--- config.mk ---
export PLATFORM = asap7
export DESIGN_NAME = ram_arbiter
export DESIGN_NICKNAME = d
export VERILOG_FILES = /design/src/rtl/ram_arb_pkg.sv /design/src/rtl/ram_arb_rr_pick.sv /design/src/rtl/ram_arbiter.sv
export SDC_FILE = /design/constraint.sdc
export NUM_CORES = 1
export LEC_CHECK = 0
export ABC_AREA = 1
export BUFFER_PORTS_ARGS = -buffer_cell BUFx4_ASAP7_75t_R
export CELL_PAD_IN_SITES_DETAIL_PLACEMENT = 1
export CELL_PAD_IN_SITES_GLOBAL_PLACEMENT = 1
export CORE_MARGIN = 1
export CORE_UTILIZATION = 30
export CORNER = TC
export DETAILED_ROUTE_END_ITERATION = 16
export GPL_ROUTABILITY_DRIVEN = 1
export PLACE_DENSITY_LB_ADDON = 0.1
export SYNTH_ARGS = -nofsm -noshare
export SYNTH_HDL_FRONTEND = slang
export SYNTH_SLANG_ARGS = --single-unit
--- constraint.sdc ---
# times in ps, capacitances in fF
create_clock -name clk -period 400 [get_ports clk]
set_input_delay 80 -clock clk [delete_from_list [all_inputs] [get_ports clk]]
set_output_delay 80 -clock clk [all_outputs]
set_load 0.5 [all_outputs]
--- src/rtl/ram_arb_pkg.sv ---
// Shared types and helpers for the ram_arbiter block.
//   state_t     : arbiter FSM state (IDLE / LOCKED)
//   idx_width() : bits needed to index NREQ requesters (minimum 1)
//   rr_pick()   : one-hot winner, first requester at or after ptr, mod nreq
package ram_arb_pkg;

    localparam int unsigned MAX_REQ = 4;
    localparam int unsigned PTR_W   = 2;

    typedef enum logic [0:0] {
        IDLE   = 1'b0,
        LOCKED = 1'b1
    } state_t;

    // Index width for n requesters; a single requester still needs one bit.
    function automatic int unsigned idx_width(input int unsigned n);
        return (n > 32'd1) ? 32'($clog2(n)) : 32'd1;
    endfunction

    // Rotating priority search: scan nreq slots starting at ptr, wrapping.
    function automatic logic [MAX_REQ-1:0] rr_pick(
        input logic [MAX_REQ-1:0] req,
        input logic [PTR_W-1:0]   ptr,
        input int unsigned        nreq
    );
        logic [MAX_REQ-1:0] win;
        logic               found;
        int unsigned        idx;
        win   = '0;
        found = 1'b0;
        for (int unsigned k = 0; k < MAX_REQ; k++) begin
            idx = (32'(ptr) + k) % nreq;
            if (!found && (k < nreq) && req[PTR_W'(idx)]) begin
                win[PTR_W'(idx)] = 1'b1;
                found            = 1'b1;
            end
        end
        return win;
    endfunction

endpackage

--- src/rtl/ram_arb_rr_pick.sv ---
// Combinational rotating-priority picker.
//   req       : per-requester request vector
//   ptr       : search start index (tie to 0 for fixed lowest-index priority)
//   win_oh_c  : one-hot winner (all zero when nobody requests)
//   win_idx_c : binary index of the winner (0 when nobody requests)
module ram_arb_rr_pick
    import ram_arb_pkg::*;
#(
    parameter  int unsigned NREQ  = 2,
    localparam int unsigned IDX_W = idx_width(NREQ)
) (
    input  logic [NREQ-1:0]  req,
    input  logic [IDX_W-1:0] ptr,
    output logic [NREQ-1:0]  win_oh_c,
    output logic [IDX_W-1:0] win_idx_c
);

    logic [MAX_REQ-1:0] win_full;

    // Pick in the fixed-width helper, then narrow and encode.
    always_comb begin
        win_full  = rr_pick(MAX_REQ'(req), PTR_W'(ptr), NREQ);
        win_oh_c  = win_full[NREQ-1:0];
        win_idx_c = '0;
        for (int unsigned i = 0; i < MAX_REQ; i++) begin
            if (win_full[i]) begin
                win_idx_c = IDX_W'(i);
            end
        end
    end

endmodule

--- src/rtl/ram_arbiter.sv ---
// Shares one simple dual-port ram between NREQ requesters, one access per
// cycle, round-robin, with an optional lock that keeps ownership for bursts.
// Build option: define RAM_ARB_FIXED_PRIO_EN for fixed lowest-index priority
// (no rotation pointer); LOCKED behaviour is the same in both builds.
// Ports:
//   clk, resetn          clock (also the ram's wclk/rclk), async active-low reset
//   req/we/lock [NREQ]   per-requester request, write select, burst lock
//   addr, wdata          flattened per-requester address / write data
//   gnt                  one-hot combinational accept for this cycle
//   rvalid, rdata        one-hot registered read return, ram dout pass-through
//   ram_we/waddr/din     ram write port
//   ram_raddr, ram_dout  ram read port
module ram_arbiter
    import ram_arb_pkg::*;
#(
    parameter int unsigned NREQ       = 2,
    parameter int unsigned ADDR_WIDTH = 9,
    parameter int unsigned DATA_WIDTH = 8
) (
    input  logic                       clk,
    input  logic                       resetn,
    input  logic [NREQ-1:0]            req,
    input  logic [NREQ-1:0]            we,
    input  logic [NREQ-1:0]            lock,
    input  logic [NREQ*ADDR_WIDTH-1:0] addr,
    input  logic [NREQ*DATA_WIDTH-1:0] wdata,
    output logic [NREQ-1:0]            gnt,
    output logic [NREQ-1:0]            rvalid,
    output logic [DATA_WIDTH-1:0]      rdata,
    output logic                       ram_we,
    output logic [ADDR_WIDTH-1:0]      ram_waddr,
    output logic [DATA_WIDTH-1:0]      ram_din,
    output logic [ADDR_WIDTH-1:0]      ram_raddr,
    input  logic [DATA_WIDTH-1:0]      ram_dout
);

    localparam int unsigned IDX_W = idx_width(NREQ);

    state_t                 state_q, state_d;
    logic [IDX_W-1:0]       owner_q, owner_d;
    logic [NREQ-1:0]        rvalid_q, rvalid_d;
    logic [ADDR_WIDTH-1:0]  raddr_q, raddr_d;

    logic [NREQ-1:0]        win_oh;
    logic [IDX_W-1:0]       win_idx;
    logic [IDX_W-1:0]       pick_ptr;

    logic [NREQ-1:0]        gnt_c;
    logic                   grant_c;
    logic                   win_lock_c;
    logic                   sel_we_c;
    logic [ADDR_WIDTH-1:0]  sel_addr_c;
    logic [DATA_WIDTH-1:0]  sel_wdata_c;

`ifdef RAM_ARB_FIXED_PRIO_EN
    // Search always starts at requester 0: lowest index wins.
    assign pick_ptr = '0;
`else
    logic [IDX_W-1:0]       rr_ptr_q, rr_ptr_d;
    assign pick_ptr = rr_ptr_q;
`endif

    ram_arb_rr_pick #(
        .NREQ (NREQ)
    ) u_pick (
        .req       (req),
        .ptr       (pick_ptr),
        .win_oh_c  (win_oh),
        .win_idx_c (win_idx)
    );

    // Grant selection and IDLE/LOCKED next-state.
    always_comb begin
        state_d    = state_q;
        owner_d    = owner_q;
        gnt_c      = '0;
`ifndef RAM_ARB_FIXED_PRIO_EN
        rr_ptr_d   = rr_ptr_q;
`endif
        win_lock_c = |(lock & win_oh);

        case (state_q)
            IDLE: begin
                if (|req) begin
                    gnt_c = win_oh;
`ifndef RAM_ARB_FIXED_PRIO_EN
                    rr_ptr_d = (win_idx == IDX_W'(NREQ - 1)) ? '0 : win_idx + IDX_W'(1);
`endif
                    if (win_lock_c) begin
                        owner_d = win_idx;
                        state_d = LOCKED;
                    end
                end
            end
            LOCKED: begin
                gnt_c[owner_q] = req[owner_q];
                // Dropping lock ends the burst whether or not owner requests.
                if (!lock[owner_q]) begin
                    state_d = IDLE;
                end
            end
            default: begin
                state_d = IDLE;
            end
        endcase

        // No access may reach the ram while reset is held.
        if (!resetn) begin
            gnt_c = '0;
        end
    end

    // Route the winner's request onto the ram ports.
    always_comb begin
        sel_we_c    = 1'b0;
        sel_addr_c  = '0;
        sel_wdata_c = '0;
        for (int unsigned i = 0; i < NREQ; i++) begin
            if (gnt_c[i]) begin
                sel_we_c    = we[i];
                sel_addr_c  = addr[i*ADDR_WIDTH +: ADDR_WIDTH];
                sel_wdata_c = wdata[i*DATA_WIDTH +: DATA_WIDTH];
            end
        end
        grant_c   = |gnt_c;
        ram_we    = grant_c & sel_we_c;
        ram_waddr = sel_addr_c;
        ram_din   = sel_wdata_c;
        // Read port keeps the last read address when no read is granted.
        ram_raddr = (grant_c & ~sel_we_c) ? sel_addr_c : raddr_q;
        raddr_d   = ram_raddr;
        rvalid_d  = (grant_c & ~sel_we_c) ? gnt_c : '0;
    end

    // State registers.
    always_ff @(posedge clk or negedge resetn) begin
        if (!resetn) begin
            state_q  <= IDLE;
            owner_q  <= '0;
            rvalid_q <= '0;
            raddr_q  <= '0;
`ifndef RAM_ARB_FIXED_PRIO_EN
            rr_ptr_q <= '0;
`endif
        end else begin
            state_q  <= state_d;
            owner_q  <= owner_d;
            rvalid_q <= rvalid_d;
            raddr_q  <= raddr_d;
`ifndef RAM_ARB_FIXED_PRIO_EN
            rr_ptr_q <= rr_ptr_d;
`endif
        end
    end

    assign gnt    = gnt_c;
    assign rvalid = rvalid_q;
    assign rdata  = ram_dout;

endmodule

======== Yosys cells after proc, flatten, opt, wreduce, memory -nomap -nowiden ========
Cells that the tools add are included.
storage, ports and cells
  bits in registers ....................... 14
  input port bits ......................... 50
  output and inout bits ................... 39
  word-level logic and storage cells ...... 66
operators by class
  add/subtract/negate cells ............... 2
  order comparisons ....................... 6
  muxes and demuxes ....................... 36
  bitwise gates (word level) .............. 7
  reductions and logical operators ........ 10
operators by type and width
  operator             number
  $mux 9               3
  $mux 1               21
  $mux 8               2
  $mux 2               4
  $lt 1x3->1 const B   2
  $reduce_or 2->1      3
  $and 2x2->2          2
  $logic_and 1x1->1    4
  $mux 4               1
  $or 4x2->4           1
  $pmux 2 s2           1
  $demux 1 s1          3
  $ge 1x1->1 const B   3
  $reduce_and 3->1     1
  $add 1x1->1 const B  2
  $and 1x1->1          2
  $lt 1x2->1 const B   1
  $not 1->1            2
  $pmux 1 s2           1
  $reduce_and 2->1     1
  $logic_not 1->1      1

======== Depth between registers and ports, before layout ========
Gate-level depths: netlist of the first run.
  depth in word-level cells ............... 15
  mapped depth ............................ 10
  depth with buffers taken out ............ 9

======== Hierarchy ========
From an unflattened synthesis of the first run, not the netlist that was laid out.
unflattened totals
  cells, all modules ...................... 142
  area, all modules ....................... 17.569 µm²
modules (own cells, without submodules)
  module           instances  cells an instance  area an instance (µm²)  sequential area each (µm²)
  ram_arbiter      1          136                17.088                  5.307
  ram_arb_rr_pick  1          6                  0.481                   0.000

======== Worst setup path after synthesis of the first run ========
OpenSTA, ideal clock, no wires.
  path type ............................... reg-to-output
  start ................................... register owner_q
  end ..................................... output ram_raddr[0]
  arrival ................................. 237.2 ps
  required time ........................... 320.0 ps
  path slack .............................. 82.8 ps
  stages on the path, launching flop included .. 9
  path buffers ............................ 1
  path through ............................ DFFASRHQNx1 -> INVx1 -> NAND2x1 -> AOI21x1 -> NAND3x1 -> NAND2x2 -> BUFx12f -> OAI21x1 -> OAI21x1
between the ends
  cells in the longest elaborated chain, start to end .. 12
  elaborated cells between the ends (all ways) .. 18
  those cells by class .................... order compare (2); mux (11); bitwise (3); reduce/logical (2)
ends and longest elaborated chain
  what                                                                   RTL line            text
  start: declaration                                                     ram_arbiter.sv:40   logic [IDX_W-1:0] owner_q, owner_d;
  start signal: assignment                                               ram_arbiter.sv:147  owner_q <= owner_d;
  $lt 1x2->1 (not written as such) / $ge 1x1->1 (equally long branches)  ram_arbiter.sv:96   gnt_c[owner_q] = req[owner_q];
  $logic_and 1x1->1 (not written as such)                                ram_arbiter.sv:96
  $mux 1 (not written as such)                                           ram_arbiter.sv:96
  $demux 1 s1                                                            ram_arbiter.sv:96
  $and 2x2->2 (no line) (*)                                              -
  $pmux 2 s2 (*)                                                         ram_arbiter.sv:82   case (state_q)
  $mux 2 (*)                                                             ram_arbiter.sv:108  if (!resetn) begin
  $mux 1 (2 in a row)                                                    ram_arbiter.sv:119  if (gnt_c[i]) begin
  $not 1->1                                                              ram_arbiter.sv:130  ram_raddr = (grant_c & ~sel_we_c) ? sel_addr_c : raddr_q;
  $and 1x1->1                                                            ram_arbiter.sv:130
  $mux 9 (*)                                                             ram_arbiter.sv:130
  end: declaration                                                       ram_arbiter.sv:33   output logic [ADDR_WIDTH-1:0] ram_raddr,
Mark *: on every way between the ends. The rest lies on a longest branch, timed or not. The select of a mux whose other input is x is not followed.

======== Worst setup path after layout of the first run ========
  start ................................... register state_q
  end ..................................... output ram_raddr[0]
between the ends
  cells in the longest elaborated chain, start to end .. 8
  elaborated cells between the ends (all ways) .. 11
  those cells by class .................... mux (7); bitwise (3); reduce/logical (1)
ends and longest elaborated chain
  what                      RTL line            text
  start: declaration        ram_arbiter.sv:39   state_t state_q, state_d;
  start signal: assignment  ram_arbiter.sv:146  state_q <= state_d;
  $not 1->1 (no line)       -
  $pmux 2 s2 (*)            ram_arbiter.sv:82
  $mux 2 (*)                ram_arbiter.sv:108
  $mux 1 (2 in a row)       ram_arbiter.sv:119
  $not 1->1                 ram_arbiter.sv:130
  $and 1x1->1               ram_arbiter.sv:130
  $mux 9 (*)                ram_arbiter.sv:130
Mark *: on every way between the ends. The rest lies on a longest branch, timed or not.

==> flow_metrics.env, run 1 <==
export IMPL_timing_clock_skew_ps=1.82
export IMPL_timing_final_crit_period_ps=394
export IMPL_number_of_global_route_vias_before_repair=1474
export IMPL_slew_limit_headroom_pct=81.3
export IMPL_area_of_the_die_um2=84.7
export IMPL_routed_via_count=1502
export IMPL_synth_warnings=1
export IMPL_post_synth_cell_area_avg_um2=0.132
export IMPL_synthTopCellsByArea="DFFASRHQNx1_ASAP7_75t_R, OAI21x1_ASAP7_75t_R, AOI22x1_ASAP7_75t_R"
export IMPL_fin_tns_setup_ps=0
export IMPL_global_route_overflow_total=0
export IMPL_cts_reportedPaths_clkPinSlew_ps=27
export IMPL_finalCoreUtilization_pct=53.4
export IMPL_leakage_nw=23.2
export IMPL_num_fill_cells=366
export IMPL_share_of_cells_above_drive_strength_1_pct=52.1
export IMPL_synth_area_leader_cell="DFFASRHQNx1_ASAP7_75t_R"
export IMPL_report_final_setup_viol=0
export IMPL_flow_area_growth_from_synthesis_pct=71.4
export IMPL_timing_worst_slew_pin_value_ps=59.7
export IMPL_stdcell_count=269
export IMPL_hold_viol_final=0
export IMPL_tritoncts_num_buffers=3
export IMPL_drt_drc_violations_left=0
export IMPL_core_rowCount=26
export IMPL_status="complete, no violations"
export IMPL_pin_count_of_the_biggest_net_entering_global_routing=15
export IMPL_drv_max_cap_violation_count=0
export IMPL_synth_most_common_cell="INVx1_ASAP7_75t_R"
export IMPL_min_delay_path_depth=2
export IMPL_reg2regPathDepth=8
export IMPL_setup_worst_path_start_class="register"
export IMPL_regToRegEndpoint="raddr_q[1]"
export IMPL_synth_seq_cells=14
export IMPL_io_pins=89
export IMPL_gp_congestion=0.550
export IMPL_cts_htree_levels=1
export IMPL_wl_m4_um=76
export IMPL_clk_insertion_delay_late_ps=43
export IMPL_grtUsageTotal_pct=6.34
export IMPL_cts_sink_count=14
export IMPL_die_h_um=9.20
export IMPL_dp_worst_setup_slack_ps=19.3
export IMPL_hp_class="in2reg"
export IMPL_core_area_um2=50.0
export IMPL_cp_data_arrival_time_ps=314
export IMPL_worst_r2r_startpoint="state_q"
export IMPL_routed_wl_um=484
export IMPL_area_taken_by_multi_input_logic_gates_um2=8.27
export IMPL_ir_drop_v=0.00204
export IMPL_seq_area_um2=5.31
export IMPL_synth_cells=118
export IMPL_die_width_um=9.20
export IMPL_critical_path_endpoint_type="primary output"
export IMPL_required_ps=320
export IMPL_floorplan_initialDensity_pct=31.1
export IMPL_routedLengthm2_um=156
export IMPL_timing_worst_setup_path_type="reg2out"
export IMPL_slew_violations=0
export IMPL_final_antenna_net_count=0
export IMPL_cts_root_buffer="BUFx2_ASAP7_75t_R"
export IMPL_synth_top_cells_by_count="INVx1_ASAP7_75t_R, OAI21x1_ASAP7_75t_R, DFFASRHQNx1_ASAP7_75t_R"
export IMPL_yosys_area_top_type_share_pct=34.1
export IMPL_placedCellCount=249
export IMPL_rrSetupSlack_ps=126
export IMPL_port_buffer_count=72
export IMPL_dominantRegCellSynth="DFFASRHQNx1_ASAP7_75t_R"
export IMPL_yosysSeqAreaShare_pct=34.1
export IMPL_clock_tree_from_tritoncts="done"
export IMPL_routedWlPerCell_um=1.80
export IMPL_hpwl_um=384
export IMPL_syn_area_um2=15.6
export IMPL_share_of_the_cycle_needed_by_the_critical_path_after_routing_pct=98.5
export IMPL_clock_fmax_mhz=2540
export IMPL_grt_first_pass_wirelength_um=680
export IMPL_power_density_nw_per_um2=11900
export IMPL_clock_path_buffers=2
export IMPL_min_to="rvalid[1]"
export IMPL_n_antenna_cell=0
export IMPL_synthArstFlopShare_pct=100
export IMPL_crit_path_max_fanout=4
export IMPL_firstDrtPassIters=3
export IMPL_via_per_inst=5.58
export IMPL_worst_hold_startpoint="we[1]"
export IMPL_nets=268
export IMPL_setup_ws_ps=5.84
export IMPL_hold_slack_ps=53.4
export IMPL_synth_distinct_cells=23
export IMPL_detailroute_wirelength_m3_um=218
export IMPL_drt_iter0_drc=25
## critical path: stages (launching register included)
cell,delay [ps]
DFFASRHQNx1_ASAP7_75t_R,78
INVx2_ASAP7_75t_R,21
NAND3x1_ASAP7_75t_R,13
AOI21x1_ASAP7_75t_R,29
INVx2_ASAP7_75t_R,18
NAND2x2_ASAP7_75t_R,32
INVx3_ASAP7_75t_R,20
OAI21x1_ASAP7_75t_R,19
OAI21x1_ASAP7_75t_R,18
BUFx4f_ASAP7_75t_R,21
## power breakdown
| part | switching (W) | total [W] | internal (W) |
|---|---|---|---|
| clock network | 0.0000143 | 0.0000304 | 0.0000161 |
| logic | 0.000108 | 0.000219 | 0.000111 |
| registers | 0.00000827 | 0.0000678 | 0.0000595 |
## how the worst max path moves through the flow
stage                        from            to  slack, ps  depth (start not counted)
after floorplan           owner_q  ram_raddr[0]         83                          8
after global placement     req[1]  ram_raddr[7]         23                         10
after detailed placement   req[1]  ram_raddr[1]         19                         10
after CTS                 owner_q  ram_raddr[1]        0.6                          8
after global routing      state_q  ram_raddr[0]         -3                          9
final                     state_q  ram_raddr[0]          6                          9
## metrics by stage
stage,power [W],cell area [um2]
final,0.000317,26.7
after global routing,0.000330,26.7
after CTS,0.000291,24.8
after detailed placement,0.000258,24.3
after global placement,0.000255,24.3
after floorplan,0.000185,16.1
## final cells by class
| type | instances | area share [%] |
|---|---|---|
| Timing Repair Buffer | 91 | 34.5 |
| Multi-Input combinational cell | 65 | 31.0 |
| Sequential cell | 14 | 19.9 |
| Tap cell | 52 | 5.68 |
| Inverter | 28 | 4.97 |
| Tie cell | 14 | 2.29 |
| Clock buffer | 4 | 1.47 |
| Timing Repair inverter | 1 | 0.273 |
## routing by layer
| metal | vias up | GRT usage [%] | part of all wire [%] |
|---|---|---|---|
| M1 | 570 | - | - |
| M2 | 768 | 11.2 | 32 |
| M3 | 119 | 11.8 | 45 |
| M4 | 45 | 5.23 | 16 |
| M5 | 0 | 3.08 | 6.6 |
| M6 | 0 | 0 | 0 |
| M7 | - | 0 | 0 |
## flip-flops by register name, indices dropped and copies added, names as in the netlist
register / flops
owner_q: 1
pick_ptr: 1
raddr_q: 9
rvalid: 2
state_q: 1
## repair_timing
action                     4_1_cts  5_1_grt
setup buffers                    1       12
pin swaps                        0       18
cloned                           0        3
resized for setup                1       14
hold buffers                     0        0
setup endpoints to repair        9        9
## cells by family (layout without fill, tap and decap cells)
logic type	Yosys count	count (layout)	share of synthesized area (%)
flops	14	14	34.1
other cells	1	14	0.281
buf+inv	40	124	16.2
simple gates	21	23	16.3
compound gates	42	42	33.1
## cell usage in the layout, fill, tap and decap left out, types with 4 or more instances in the layout
| master | count |
|---|---|
| OAI21x1_ASAP7_75t_R | 19 |
| INVx1_ASAP7_75t_R | 23 |
| DFFASRHQNx1_ASAP7_75t_R | 14 |
| BUFx4f_ASAP7_75t_R | 9 |
| INVx2_ASAP7_75t_R | 4 |
| NOR2x1_ASAP7_75t_R | 5 |
| AOI22x1_ASAP7_75t_R | 10 |
| BUFx3_ASAP7_75t_R | 18 |
| TIEHIx1_ASAP7_75t_R | 14 |
| NAND2x2_ASAP7_75t_R | 6 |
| AO32x1_ASAP7_75t_R | 8 |
| NAND2x1_ASAP7_75t_R | 4 |
| BUFx4_ASAP7_75t_R | 63 |
No activity file was read; power rests on OpenSTA's default activity.
==> run 2: changes to the inputs <==
Settings changed: PLACE_DENSITY set to 0.9, PLACE_DENSITY_LB_ADDON 0.1 to not set.
==> flow_metrics.env, run 2 (synthesis results as in run 1) <==
export IMPL_status="complete, no violations"
export IMPL_mostFrequentLayoutCells="BUFx4_ASAP7_75t_R, INVx1_ASAP7_75t_R, OAI21x1_ASAP7_75t_R"
export IMPL_nets=269
export IMPL_global_route_overflow_total=0
export IMPL_io_pins=89
export IMPL_tritoncts_num_buffers=3
export IMPL_die_width_um=9.20
export IMPL_number_of_global_route_vias_before_repair=1536
export IMPL_timing_worst_setup_path_type="reg2out"
export IMPL_routedWlPerCell_um=1.81
export IMPL_crit_path_max_fanout=6
export IMPL_rsz_0062_raised_after_global_routing="yes"
export IMPL_timing_worst_slew_pin_value_ps=58.6
export IMPL_gp_congestion=0.506
export IMPL_pin_count_of_the_biggest_net_entering_global_routing=15
export IMPL_cts_sink_count=14
export IMPL_gr_max_usage_layer="M3"
export IMPL_slew_violations=0
export IMPL_drt_iter0_drc=23
export IMPL_routed_via_count=1508
export IMPL_slew_limit_headroom_pct=81.7
export IMPL_area_of_the_die_um2=84.7
export IMPL_crit_top_cell="OAI21x1_ASAP7_75t_R"
export IMPL_via_per_inst=5.59
export IMPL_clock_path_buffers=2
export IMPL_hpwl_um=383
export IMPL_clock_fmax_mhz=2540
export IMPL_core_area_um2=50.0
export IMPL_required_ps=320
export IMPL_grt_m3_usage_pct=12.8
export IMPL_report_final_setup_viol=0
export IMPL_setup_worst_path_start_class="register"
export IMPL_drt_drc_violations_left=0
export IMPL_timing_final_crit_period_ps=393
export IMPL_wl_m4_um=69
export IMPL_use_m4_pct=4.33
export IMPL_critical_path_top_delay_family="simple AND/OR/NAND/NOR gates"
export IMPL_critical_path_endpoint_type="primary output"
export IMPL_clk_insertion_delay_late_ps=43
export IMPL_cts_htree_levels=1
export IMPL_routed_wl_um=488
export IMPL_cp_data_arrival_time_ps=313
export IMPL_num_fill_cells=370
export IMPL_ir_drop_v=0.00196
export IMPL_largest_register_ff_count=9
export IMPL_floorplan_initialDensity_pct=31.1
export IMPL_routedLengthm2_um=156
export IMPL_port_buffer_count=72
export IMPL_hold_slack_ps=52.8
export IMPL_regMostFlops="raddr_q"
export IMPL_layout_commonest_cell="BUFx4_ASAP7_75t_R"
export IMPL_global_route_usage_m2_pct=12.6
export IMPL_grt_first_pass_wirelength_um=725
export IMPL_critical_path_max_stage_delay_ps=68
export IMPL_drv_max_cap_violation_count=0
export IMPL_detailroute_wirelength_m3_um=230
export IMPL_core_rowCount=26
export IMPL_die_h_um=9.20
export IMPL_leakage_nw=23.5
export IMPL_cts_reportedPaths_clkPinSlew_ps=28
export IMPL_postCtsHoldBufs=0
export IMPL_grtUsageTotal_pct=6.67
export IMPL_hp_class="in2async"
export IMPL_final_antenna_net_count=0
export IMPL_hold_viol_final=0
export IMPL_stdcell_count=270
export IMPL_flow_area_growth_from_synthesis_pct=72.5
export IMPL_crit_slowest_cell="DFFASRHQNx1_ASAP7_75t_R"
export IMPL_path_cells="INVx2, NAND2x1, AOI21x1, BUFx6f, NAND3x2, NAND2x2, OAI21x1, OAI21x1, BUFx4f"
export IMPL_share_of_cells_above_drive_strength_1_pct=52.3
export IMPL_clock_tree_from_tritoncts="done"
export IMPL_power_density_nw_per_um2=12000
export IMPL_placedCellCount=249
export IMPL_firstDrtPassIters=4
export IMPL_cts_root_buffer="BUFx2_ASAP7_75t_R"
export IMPL_critical_path_buf_inv_count=3
export IMPL_share_of_the_cycle_needed_by_the_critical_path_after_routing_pct=98.3
export IMPL_n_antenna_cell=0
export IMPL_timing_clock_skew_ps=1.87
[run 2: what timing repair did]
action / 4_1_cts / 5_1_grt
resized for setup: 2 / 14
hold endpoints to repair: 0 / 0
cloned: 1 / 2
pin swaps: 1 / 19
setup buffers: 2 / 12
setup endpoints to repair: 9 / 12
[run 2: final timing paths]
| kind | startpoint | to | slack (ps) | cells after the start |
|---|---|---|---|---|
| worst max-delay path | owner_q | ram_raddr[3] | 7 | 9 |
| worst max register to register | owner_q | raddr_q[0] | 118 | 9 |
| worst min register to register | raddr_q[8] | raddr_q[8] | 64 | 3 |
| worst min-delay path | resetn | raddr_q[0] | 53 | 2 |
| min in group clk | we[1] | rvalid[1] | 53 | 2 |
| max in group asynchronous | resetn | rvalid[0] | 331 | 2 |
[run 2: routing by layer]
layer	share of wire (%)	vias up
M3	47	109
M6	0	0
M2	32	774
M5	6.4	2
M1	-	573
M4	14	50
M7	0	-
[run 2: cell type report]
| cell class | count | area [um2] | area share (%) |
|---|---|---|---|
| tie cells | 14 | 0.612 | 2.28 |
| clock buffers | 4 | 0.394 | 1.47 |
| flip-flops and latches | 14 | 5.31 | 19.8 |
| well taps | 52 | 1.52 | 5.65 |
| repair buffers | 92 | 9.35 | 34.8 |
| repair inverters | 1 | 0.0729 | 0.271 |
| inverters | 28 | 1.34 | 4.99 |
| multi-input cells | 65 | 8.27 | 30.8 |
[run 2: per-stage QoR]
| stage | util [%] | cell area [um2] | total power [W] | setup TNS, ps | worst slack [ps] |
|---|---|---|---|---|---|
| 2_1_floorplan | - | 16.1 | 0.000185 | 0 | 82.8 |
| 3_3_place_gp | 48.6 | 24.3 | 0.000256 | 0 | 22.5 |
| 3_5_place_dp | 48.6 | 24.3 | 0.000259 | 0 | 18.5 |
| 4_1_cts | 50.2 | 25.1 | 0.000295 | 0 | 3.81 |
| 5_1_grt | 53.7 | 26.9 | 0.000335 | -59.8 | -7.61 |
| 6_report | 53.7 | 26.9 | 0.000322 | 0 | 6.80 |
[run 2: power breakdown]
part	internal [W]	switching, W
Sequential	0.0000595	0.00000825
Combinational	0.000114	0.000110
Clock	0.0000160	0.0000141
